[src/rtl/imem_loader.sv]
// imem_loader: writer side of the instruction memory.
//   Receives a program image as a valid/ready byte stream and packs the bytes
//   big-endian into 32-bit instruction words. Each word is written to the next
//   consecutive imem word address. The CPU is held in reset while loading.
//   Frame: N[15:8], N[7:0], then 4*N data bytes, with the MSB of each word first.
// Parameters:
//   ADDR_W      imem word-address width (1..16); capacity = 2**ADDR_W words
// Build option:
//   IMEM_LOADER_CHECKSUM_EN  when defined, a trailing checksum byte C follows
//                            the data. The 8-bit data-byte sum plus C must be
//                            8'h00, otherwise the load ends in the error state.
// Ports:
//   clk, reset          rising-edge clock, asynchronous active-high reset
//   start               one-cycle pulse that begins a load (only when not busy)
//   rx_data/valid/ready byte stream input; a transfer is rx_valid & rx_ready
//   imem_we/addr/wdata  one-cycle word write to imem
//   cpu_hold            holds the CPU in reset while a load is in progress
//   done / error        level outputs giving the outcome of the last load
//   word_count          word count N taken from the frame header
module imem_loader #(
  parameter int ADDR_W = 8
) (
  input  logic              clk,
  input  logic              reset,
  input  logic              start,
  input  logic [7:0]        rx_data,
  input  logic              rx_valid,
  output logic              rx_ready,
  output logic              imem_we,
  output logic [ADDR_W-1:0] imem_addr,
  output logic [31:0]       imem_wdata,
  output logic              cpu_hold,
  output logic              done,
  output logic              error,
  output logic [15:0]       word_count
);

`ifdef IMEM_LOADER_CHECKSUM_EN
  typedef enum logic [2:0] {IDLE, LEN_HI, LEN_LO, DATA, CSUM, DONE, ERR} state_t;
  localparam state_t FIN = CSUM;
`else
  typedef enum logic [2:0] {IDLE, LEN_HI, LEN_LO, DATA, DONE, ERR} state_t;
  localparam state_t FIN = DONE;
`endif

  // Capacity, in 17 bits so that the largest N = 2**ADDR_W is still representable.
  localparam logic [16:0] CAP = 17'd1 << ADDR_W;

  state_t            state, state_n;
  logic [7:0]        len_hi;
  logic [23:0]       shreg;      // first three bytes of the word being packed
  logic [1:0]        byte_cnt;
  logic [ADDR_W-1:0] word_idx;
  logic              xfer;
  logic              start_ok;
  logic [15:0]       n_full;
  logic              too_big;
  logic              last_byte;
  logic              last_word;
`ifdef IMEM_LOADER_CHECKSUM_EN
  logic [7:0]        sum;
`endif

  assign xfer      = rx_valid & rx_ready;
  assign start_ok  = start & ((state == IDLE) | (state == DONE) | (state == ERR));
  assign n_full    = {len_hi, rx_data};
  assign too_big   = {1'b0, n_full} > CAP;
  assign last_byte = (byte_cnt == 2'd3);
  assign last_word = (16'(word_idx) == (word_count - 16'd1));

  always_ff @(posedge clk or posedge reset) begin
    if (reset) state <= IDLE;
    else       state <= state_n;
  end

  always_comb begin
    state_n  = state;
    rx_ready = 1'b0;
    case (state)
      IDLE, DONE, ERR: begin
        if (start) state_n = LEN_HI;
      end
      LEN_HI: begin
        rx_ready = 1'b1;
        if (xfer) state_n = LEN_LO;
      end
      LEN_LO: begin
        rx_ready = 1'b1;
        if (xfer) begin
          if (too_big)              state_n = ERR;
          else if (n_full == 16'd0) state_n = FIN;
          else                      state_n = DATA;
        end
      end
      DATA: begin
        rx_ready = 1'b1;
        if (xfer && last_byte && last_word) state_n = FIN;
      end
`ifdef IMEM_LOADER_CHECKSUM_EN
      CSUM: begin
        rx_ready = 1'b1;
        if (xfer) state_n = (8'(sum + rx_data) == 8'h00) ? DONE : ERR;
      end
`endif
      default: state_n = IDLE;
    endcase
  end

  // Status flags lag the state by one cycle. As a result, done rises one
  // cycle after the final write strobe, and a restart clears the flags at
  // the same time that it raises cpu_hold.
  always_ff @(posedge clk or posedge reset) begin
    if (reset) begin
      len_hi     <= '0;
      shreg      <= '0;
      byte_cnt   <= '0;
      word_idx   <= '0;
      imem_we    <= 1'b0;
      imem_addr  <= '0;
      imem_wdata <= '0;
      cpu_hold   <= 1'b0;
      done       <= 1'b0;
      error      <= 1'b0;
      word_count <= '0;
`ifdef IMEM_LOADER_CHECKSUM_EN
      sum        <= '0;
`endif
    end else begin
      imem_we <= 1'b0;
      if (start_ok) begin
        cpu_hold <= 1'b1;
        done     <= 1'b0;
        error    <= 1'b0;
        word_idx <= '0;
        byte_cnt <= '0;
`ifdef IMEM_LOADER_CHECKSUM_EN
        sum      <= '0;
`endif
      end else if (state == DONE) begin
        done     <= 1'b1;
        cpu_hold <= 1'b0;
      end else if (state == ERR) begin
        error    <= 1'b1;
      end

      if (xfer) begin
        case (state)
          LEN_HI: len_hi     <= rx_data;
          LEN_LO: word_count <= n_full;
          DATA: begin
            shreg    <= {shreg[15:0], rx_data};
            byte_cnt <= byte_cnt + 2'd1;
`ifdef IMEM_LOADER_CHECKSUM_EN
            sum      <= sum + rx_data;
`endif
            if (last_byte) begin
              imem_we    <= 1'b1;
              imem_addr  <= word_idx;
              imem_wdata <= {shreg, rx_data};
              word_idx   <= word_idx + 1'b1;
            end
          end
          default: ;
        endcase
      end
    end
  end

endmodule

[config.mk]
export PLATFORM = asap7
export DESIGN_NAME = imem_loader
export DESIGN_NICKNAME = d
export VERILOG_FILES = /design/src/rtl/imem_loader.sv
export SDC_FILE = /design/constraint.sdc
export NUM_CORES = 1
export LEC_CHECK = 0
export BUFFER_PORTS_ARGS = -buffer_cell BUFx4_ASAP7_75t_R
export CORE_ASPECT_RATIO = 1.75
export CORE_MARGIN = 1
export CORE_UTILIZATION = 30
export CORNER = TC
export DETAILED_ROUTE_END_ITERATION = 12
export GPL_ROUTABILITY_DRIVEN = 0
export HOLD_SLACK_MARGIN = 3.0
export SYNTH_ARGS = -nofsm -noshare
export SYNTH_HDL_FRONTEND = slang
export SYNTH_SLANG_ARGS = --single-unit
[constraint.sdc]
# times in ps, capacitances in fF
create_clock -name clk -period 380 [get_ports clk]
set_clock_uncertainty 5 [all_clocks]
set_input_delay 76 -clock clk [delete_from_list [all_inputs] [get_ports clk]]
set_output_delay 76 -clock clk [all_outputs]
set_load 2 [all_outputs]
==> results.py, run 1 <==
metrics = {
    "route": {
        "antenna_left": 0,
        "drt-m2-wl_microns": 588,
        "dr_wl_m4_microns": 71,
        "drt_iter0_drc": 81,
        "vias": 4872,
        "wire_per_inst_microns": 1.879,
        "drt-total-wl_microns": 1563,
        "drt-pass1-iter-count": 3,
        "m3_wirelength_microns": 838,
        "viasPerCell": 5.856,
        "drc": 0,
    },
    "critical_path": {
        "required_ps": 438,
        "arrival_ps": 403,
        "path_max_fanout": 7,
        "cp-start-kind": "register",
        "startpoint": "word_count[0]",
        "worstSetupEndpointType": "register",
        "worst_r2r_startpoint": "word_count[0]",
        "critPathKind": "reg2reg",
    },
    "pwr": {
        "switchingPower_mw": 0.4386,
        "power.leakage_nw": 62.50,
        "peakVddDrop_mv": 2.800,
        "seq_power_share_pct": 44.8,
        "internal_power_mw": 0.7697,
        "fin_total_pwr_mw": 1.208,
        "p_clk_share_pct": 15.3,
        "power_frac_comb_pct": 39.9,
        "switching_share_pct": 36.30,
        "powerDensity_mw_per_mm2": 13060,
    },
    "timing": {
        "final-setup-viol-count": 0,
        "setup_ws_ps": 35.19,
        "hold_viol_final": 0,
        "fmax_mhz": 2900,
        "period_needed_ps": 344.8,
        "drv_slew": 0,
        "finalCritPeriodShare_pct": 90.74,
        "slew_headroom_pct": 52.05,
        "rsz0062_at_grt": "false",
        "fin_setup_tns_ps": 0,
        "worst_slew_pin_slew_ps": 153.4,
    },
    "min_path": {
        "hp-class": "in2reg",
        "min_from": "start",
    },
    "placement": {
        "placed_area_sq_um": 90.54,
        "port_buffers": 72,
        "dp_slack_ps": 22.61,
        "dp_cells": 816,
        "hpwl_microns": 1200,
    },
    "layout": {
        "antenna_cells": 0,
        "stdcell_area_sq_um": 92.52,
        "nets": 687,
        "drive_gt1_share_pct": 32.35,
        "area_growth_pct": 24.04,
        "stdcell_count": 832,
    },
    "floorplan": {
        "start_util_pct": 30.60,
        "num_rows": 76,
        "core-area_sq_um": 243.8,
        "chipWidth_microns": 13.92,
        "die-height_microns": 22.86,
        "dieArea_sq_um": 318.2,
        "io_pins": 73,
    },
    "synthesis": {
        "synthFlopType": "DFFASRHQNx1",
        "ys.warnings.count": 1,
        "synth_area_sq_um": 74.59,
        "yosysTopAreaCellShare_pct": 53.36,
        "netlist_instances": 499,
        "ys_ff_latch": 105,
        "avgSynthCellArea_sq_um": 0.1495,
        "synth.cells.most_frequent": "DFFASRHQNx1 (105), INVx1 (78), OA21x2 (77)",
        "yosysTopAreaCell": "DFFASRHQNx1",
        "synthArstFlopShare_pct": 100.0,
        "synth_seq_area_share_pct": 53.36,
        "ys_types": 32,
        "synth.most_common_cell": "DFFASRHQNx1",
        "synth_area_leaders": "DFFASRHQNx1 (53%), OA21x2 (11%), NAND2x1 (8.4%)",
    },
    "cts": {
        "clock_latency_ps": 68,
        "clockBufferDepth": 2,
        "cts_resized": 0,
        "cts.reportedPaths.clkPinSlew_ps": 31,
        "tritoncts": "done",
        "cts_setup_buffers": 0,
        "htree_num_levels": 3,
        "cts_root_buf": "BUFx4",
        "clock_sinks": 105,
        "cts_hold_buffers": 0,
        "cts_made_buffers": 9,
    },
    "global_routing": {
        "grt_pass1_wl_microns": 2457,
        "track_usage_pct": 6.185,
        "grt_start_max_net_pins": 33,
        "grt.overflow.total": 0,
        "grt_pass1_vias": 4552,
    },
    "run": {
        "maxCapViolations": 0,
    },
    "run_status": {
        "status": "finished, final reports clean",
    },
}
final timing paths:
| kind | end | depth (start not counted) | slack, ps |
|---|---|---|---|
| max in group asynchronous | shreg[8] | 3 | 239 |
| min in group asynchronous | state[0] | 2 | 24 |
| hold / removal | done | 2 | 19 |
| hold reg to reg | shreg[18] | 1 | 53 |
| setup reg to reg | state[0] | 6 | 35 |
| setup / recovery | state[0] | 6 | 35 |
placed cells by master (no fill, tap or decap), types with 2 or more instances in the layout:
master       instances
AND2x2               5
AND3x1              30
AND4x1               5
AND5x1               2
AO21x1               7
AOI21x1             23
BUFx3               14
BUFx4               81
BUFx6f               4
DFFASRHQNx1        105
INVx1               76
INVx3                2
NAND2x1             72
NOR2x1               3
OA211x2              2
OA21x2              77
OA22x2               3
OAI21x1              2
OR2x2                5
OR3x1               20
OR4x1                3
OR5x1                5
TIEHIx1            105
XNOR2x2              9
XOR2x2               5
stage by stage:
stage / utilization (%) / hold slack [ps]
floorplan: - / 51.04
global placement: 37.14 / 55.31
detailed placement: 37.14 / 55.47
CTS: 37.95 / 16.38
global route: 37.95 / 15.13
finish: 37.95 / 19.42
state kept, by name, summed over array words and instances (netlist names):
signal,flops
byte_cnt,2
cpu_hold,1
done,1
error,1
imem_addr,8
imem_wdata,32
imem_we,1
len_hi,8
shreg,24
state,3
word_count,16
word_idx,8
layout make-up:
type	count	area [sq um]
timing repair buffer	90	9.156
multi-input combinational	285	29.01
tap	152	4.432
fill	1295	151.3
inverter	79	3.543
clock buffer	12	1.371
tie	105	4.593
clock inverter	4	0.6124
sequential	105	39.80
worst max-delay path, stage by stage, from the launching register on:
cell and delay [ps]:
DFFASRHQNx1 94, AND5x2 56, XNOR2x2 40, OR5x1 37, OR5x1 47, OA31x2 32, OA22x2 28
layer usage:
metal  up-vias  track usage, %  share of wire, %
M7           -               0                 0
M6           0               0                 0
M5           0           2.604               4.2
M4          49           1.312               4.5
M3         206           13.39                54
M2        2759           12.72                38
M1        1858               -                 -
kinds of logic (layout without fill, tap and decap cells):
family | after synthesis | after routing | synth area share (%)
adder cells (fa/ha/maj) | 1 | 1 | 0.1759
other | 1 | 105 | 0.05864
XOR/XNOR | 14 | 14 | 3.010
AO/OA/AOI/OAI | 119 | 119 | 17.30
flip-flops | 105 | 105 | 53.36
AND/OR/NAND/NOR | 151 | 151 | 18.41
buffers and inverters | 108 | 185 | 7.682
power groups by stage:
stage	sequential, mW	combinational, mW	clock, mW
after floorplan	0.527	0.375	0
after detailed placement	0.554	0.486	0
after global routing	0.551	0.508	0.197
after CTS	0.544	0.488	0.188
after global placement	0.554	0.484	0
final	0.542	0.482	0.184
Note: power is estimated with default switching activity, not from simulation.
==> inputs of run 2 (changes only) <==
Clock period 380 ps to 330 ps, I/O delays scaled along.
==> run 2 against run 1 <==
  * Cell count up 2.3%
  * Non-clock buffer count up 19
  * Via count up 2.1%
  * Largest cell class unchanged
  * Highest routed layer unchanged
==> results.py, run 2 (synthesized netlist as in run 1, its figures left out) <==
metrics = {
    "cts": {
        "htree_num_levels": 3,
        "cts_made_buffers": 9,
        "cts_resized": 0,
        "tritoncts": "done",
        "clock_latency_ps": 69,
        "clock_sinks": 105,
        "cts_root_buf": "BUFx4",
        "cts.reportedPaths.clkPinSlew_ps": 31,
        "clockBufferDepth": 2,
    },
    "pwr": {
        "fin_total_pwr_mw": 1.434,
        "powerDensity_mw_per_mm2": 15180,
        "power.leakage_nw": 65.76,
        "p_clk_share_pct": 15.2,
        "power_frac_comb_pct": 42.3,
        "internal_power_mw": 0.9153,
        "switchingPower_mw": 0.5189,
        "peakVddDrop_mv": 3.249,
        "switching_share_pct": 36.18,
        "seq_power_share_pct": 42.6,
    },
    "timing": {
        "rsz0062_at_grt": "true",
        "finalCritPeriodShare_pct": 97.81,
        "setup_ws_ps": 7.239,
        "period_needed_ps": 322.8,
        "worst_slew_pin_slew_ps": 121.3,
        "drv_slew": 0,
        "final-setup-viol-count": 0,
        "hold_viol_final": 0,
        "fmax_mhz": 3098,
        "slew_headroom_pct": 62.10,
    },
    "critical_path": {
        "critPathKind": "reg2reg",
        "path_max_fanout": 5,
        "rrSetupSlack_ps": 7,
        "cp-start-kind": "register",
        "timing.critical_path.to": "state[0]",
        "required_ps": 390,
        "startpoint": "word_idx[0]",
        "rr_endpoint": "state[0]",
        "worstSetupEndpointType": "register",
        "arrival_ps": 383,
        "worst_r2r_startpoint": "word_idx[0]",
        "reg2reg_depth": 6,
    },
    "route": {
        "vias": 4974,
        "drt-pass1-iter-count": 2,
        "wire_per_inst_microns": 1.882,
        "drt-total-wl_microns": 1602,
        "drc": 0,
        "drt_iter0_drc": 90,
        "antenna_left": 0,
        "viasPerCell": 5.845,
    },
    "layout": {
        "layout_common_cells": "DFFASRHQNx1 (105), TIEHIx1 (105), BUFx4 (81)",
        "fillCellCount": 1264,
        "antenna_cells": 0,
        "top_register": "imem_wdata",
        "largestRegisters": "imem_wdata (32), shreg (24), word_count (16)",
        "nets": 706,
        "drive_gt1_share_pct": 34.19,
        "largest_reg_flops": 32,
        "area_growth_pct": 26.64,
    },
    "floorplan": {
        "num_rows": 76,
        "chipWidth_microns": 13.92,
        "core-area_sq_um": 243.8,
        "die-height_microns": 22.86,
        "start_util_pct": 30.60,
        "io_pins": 73,
        "dieArea_sq_um": 318.2,
    },
    "global_routing": {
        "track_usage_pct": 6.293,
        "grt_start_max_net_pins": 45,
        "grt_pass1_vias": 4552,
        "grt.overflow.total": 0,
        "grt_pass1_wl_microns": 2488,
    },
    "placement": {
        "port_buffers": 72,
        "dp_slack_ps": 5.682,
        "hpwl_microns": 1231,
    },
    "min_path": {
        "hp-class": "in2async",
    },
    "run": {
        "maxCapViolations": 0,
    },
    "run_status": {
        "status": "finished, final reports clean",
    },
}
-- run 2: cell count changes in the layout (fill, tap and decap cells not counted), sizes merged --
cell,before,now
BUF,102,120
INV,82,83
-- run 2: critical path, stage by stage (launching register included) --
cell and delay (ps):
DFFASRHQNx1 84, AND2x2 34, OR5x1 47, OR5x1 44
OR5x1 46, OA31x2 31, OA22x2 27
-- run 2: repair_timing --
| item | 4_1_cts | 5_1_grt |
|---|---|---|
| hold buffers | 0 | 1 |
| setup endpoints to repair | 1 | 4 |
| endpoints found under the hold margin | 0 | 1 |
| setup buffers | 3 | 6 |
| pin swaps | 0 | 0 |
-- run 2: worst min path at each step --
stage                       from            to  slack, ps  cells after the start
floorplan           imem_addr[0]  imem_addr[0]         51                      1
global placement       shreg[17]     shreg[17]         55                      1
detailed placement     shreg[17]     shreg[17]         56                      1
CTS                        start          done          4                      2
global route               reset  imem_addr[1]          5                      2
finish                     reset  imem_addr[1]          8                      2
-- run 2: power groups by stage --
stage	registers (mW)	logic, mW	clock network, mW
final	0.611	0.606	0.217
after global routing	0.620	0.636	0.232
after CTS	0.616	0.597	0.222
after detailed placement	0.631	0.583	0
after global placement	0.631	0.582	0
after floorplan	0.606	0.432	0
-- run 2: cell type report --
| type | instances | area (sq um) | area share (%) |
|---|---|---|---|
| flip-flops and latches | 105 | 39.80 | 42.14 |
| multi-input cells | 285 | 29.01 | 30.71 |
| repair buffers | 109 | 11.04 | 11.68 |
| tie cells | 105 | 4.593 | 4.862 |
| well taps | 152 | 4.432 | 4.692 |
| inverters | 79 | 3.543 | 3.751 |
| clock buffers | 11 | 1.298 | 1.374 |
| clock inverters | 5 | 0.7436 | 0.7872 |
-- run 2: per-stage QoR --
stage / TNS [ps] / std cells / util (%) / cell area (sq um) / hold slack, ps
CTS: 0 / 844 / 38.50 / 93.87 / 4.320
global route: -1.672 / 851 / 38.75 / 94.46 / 4.652
finish: 0 / 851 / 38.75 / 94.46 / 7.791
global placement: 0 / 825 / 37.56 / 91.56 / 55.31
floorplan: 0 / 603 / - / 79.15 / 51.04
detailed placement: 0 / 825 / 37.56 / 91.56 / 55.51
-- run 2: routing by layer --
metal,GRT usage (%),vias up,routed length [microns]
M1,-,1896,-
M2,13.26,2837,610
M3,13.45,198,859
M4,1.662,43,85
M5,2.212,0,46
M6,0,0,0
M7,0,-,0
==> inputs of run 3 (changes only) <==
Settings changed: ABC_CLOCK_PERIOD_IN_PS from default to 330, CORE_UTILIZATION 30 to 45, PLACE_DENSITY from default to 0.66.
==> run 3 against run 2 <==
  * Clock-buffer cell count decreased by 1
  * Via count up 0.38%
  * Clock power down 7%
  * Routed wire length fell by 3.4%
  * Die area shrank 30%
  * Power shrank 1.7%
  * Worst setup slack lost 2.1 ps
  * Sequential share of layout area is 0.69 points higher
  * Hold slack better by 0.98 ps
  * Global-route usage grew 2.4 points
  * Final area shrank 1.6%
==> results.py, run 3 (synthesized netlist as in run 1, its figures left out) <==
metrics = {
    "pwr": {
        "powerDensity_mw_per_mm2": 15170,
        "power.leakage_nw": 64.42,
        "fin_total_pwr_mw": 1.410,
        "peakVddDrop_mv": 3.385,
    },
    "floorplan": {
        "die-height_microns": 19.03,
        "io_pins": 73,
        "core-area_sq_um": 161.8,
        "start_util_pct": 46.10,
        "num_rows": 62,
        "chipWidth_microns": 11.73,
        "dieArea_sq_um": 223.3,
    },
    "cts": {
        "tritoncts": "done",
        "cts_made_buffers": 9,
        "clockBufferDepth": 2,
        "cts_root_buf": "BUFx4",
        "htree_num_levels": 3,
        "cts_resized": 0,
        "cts.reportedPaths.clkPinSlew_ps": 32,
        "clock_sinks": 105,
        "clock_latency_ps": 69,
    },
    "critical_path": {
        "worstPathCellList": "AND5x2, BUFx3, AND5x1, AOI21x1, OR4x1, OA31x2, AOI21x1",
        "cpMostUsedCell": "AOI21x1",
        "cp-start-kind": "register",
        "critPathKind": "reg2reg",
        "worstSetupEndpointType": "register",
        "critPathMaxStageDelay_ps": 85,
        "cp_slowest_cell": "DFFASRHQNx1",
        "path_max_fanout": 6,
        "required_ps": 375,
        "crit_buf_inv": 1,
        "arrival_ps": 370,
        "critical-path-top-delay-family": "simple AND/OR/NAND/NOR gates",
    },
    "layout": {
        "drive_gt1_share_pct": 33.91,
        "area_growth_pct": 24.59,
        "stdcell_area_sq_um": 92.93,
        "largestRegisters": "imem_wdata (32), shreg (24), word_count (16)",
        "antenna_cells": 0,
        "fin_util_pct": 57.43,
        "top_register": "imem_wdata",
        "stdcell_count": 820,
        "largest_reg_flops": 32,
        "layout_common_cells": "DFFASRHQNx1 (105), TIEHIx1 (105), BUFx4 (81)",
        "nets": 703,
    },
    "run_status": {
        "status": "finished, final reports clean",
    },
    "timing": {
        "final-setup-viol-count": 0,
        "rsz0062_at_grt": "false",
        "setup_ws_ps": 5.167,
        "holdWs_ps": 8.767,
        "fmax_mhz": 3079,
        "slew_headroom_pct": 62.03,
        "finalCritPeriodShare_pct": 98.43,
        "fin_setup_tns_ps": 0,
        "drv_slew": 0,
        "hold_viol_final": 0,
        "period_needed_ps": 324.8,
        "worst_slew_pin_slew_ps": 121.5,
    },
    "route": {
        "vias": 4993,
        "viasPerCell": 6.089,
        "drt-total-wl_microns": 1548,
        "antenna_left": 0,
        "drt-pass1-iter-count": 4,
        "drt_iter0_drc": 118,
        "drc": 0,
        "wire_per_inst_microns": 1.888,
    },
    "global_routing": {
        "grt_pass1_wl_microns": 2438,
        "track_usage_pct": 8.674,
        "grt.overflow.total": 0,
        "grt_start_max_net_pins": 44,
        "grt_pass1_vias": 4747,
    },
    "run": {
        "maxCapViolations": 0,
    },
    "placement": {
        "hpwl_microns": 1176,
        "port_buffers": 72,
        "dp_cells": 797,
        "dp_slack_ps": 7.567,
        "placed_area_sq_um": 90.51,
    },
    "min_path": {
        "hp-class": "in2reg",
    },
}
[run 3: cell types whose count changed in the layout (fill, tap and decap cells not counted), sizes merged]
cell and delta:
BUF -4, INV +1
[run 3: area by class of cell]
type	instances	area, sq um
tie cells	105	4.593
well taps	124	3.616
multi-input cells	285	29.01
clock buffers	10	0.9914
fillers	876	68.88
flip-flops and latches	105	39.80
repair buffers	106	10.56
clock inverters	6	0.8165
inverters	79	3.543
[run 3: layer usage]
metal / up-vias / routed length (microns) / GRT usage (%)
M1: 1890 / - / -
M2: 2831 / 503 / 16.77
M7: - / 0 / 0
M6: 0 / 0 / 0
M4: 48 / 85 / 1.882
M3: 224 / 917 / 20.70
M5: 0 / 42 / 2.300
[run 3: worst paths after layout]
kind | startpoint | end | slack (ps) | depth (start not counted)
min | start | done | 9 | 2
min reg2reg | shreg[18] | shreg[18] | 53 | 1
max in group asynchronous | reset | shreg[22] | 216 | 3
max | word_count[0] | state[2] | 5 | 7
max reg2reg | word_count[0] | state[2] | 5 | 7
min in group asynchronous | reset | imem_wdata[30] | 15 | 2
[run 3: what timing repair did]
action | in CTS | in global routing
setup buffers | 0 | 7
hold buffers | 0 | 0
hold endpoints to repair | 0 | 0
endpoints found under the setup margin | 0 | 3
[run 3: where the power goes]
group	switching, mW	internal (mW)	total (mW)
Combinational	0.275	0.320	0.595
Sequential	0.110	0.504	0.614
Clock	0.137	0.0642	0.201
Total	0.522	0.888	1.41
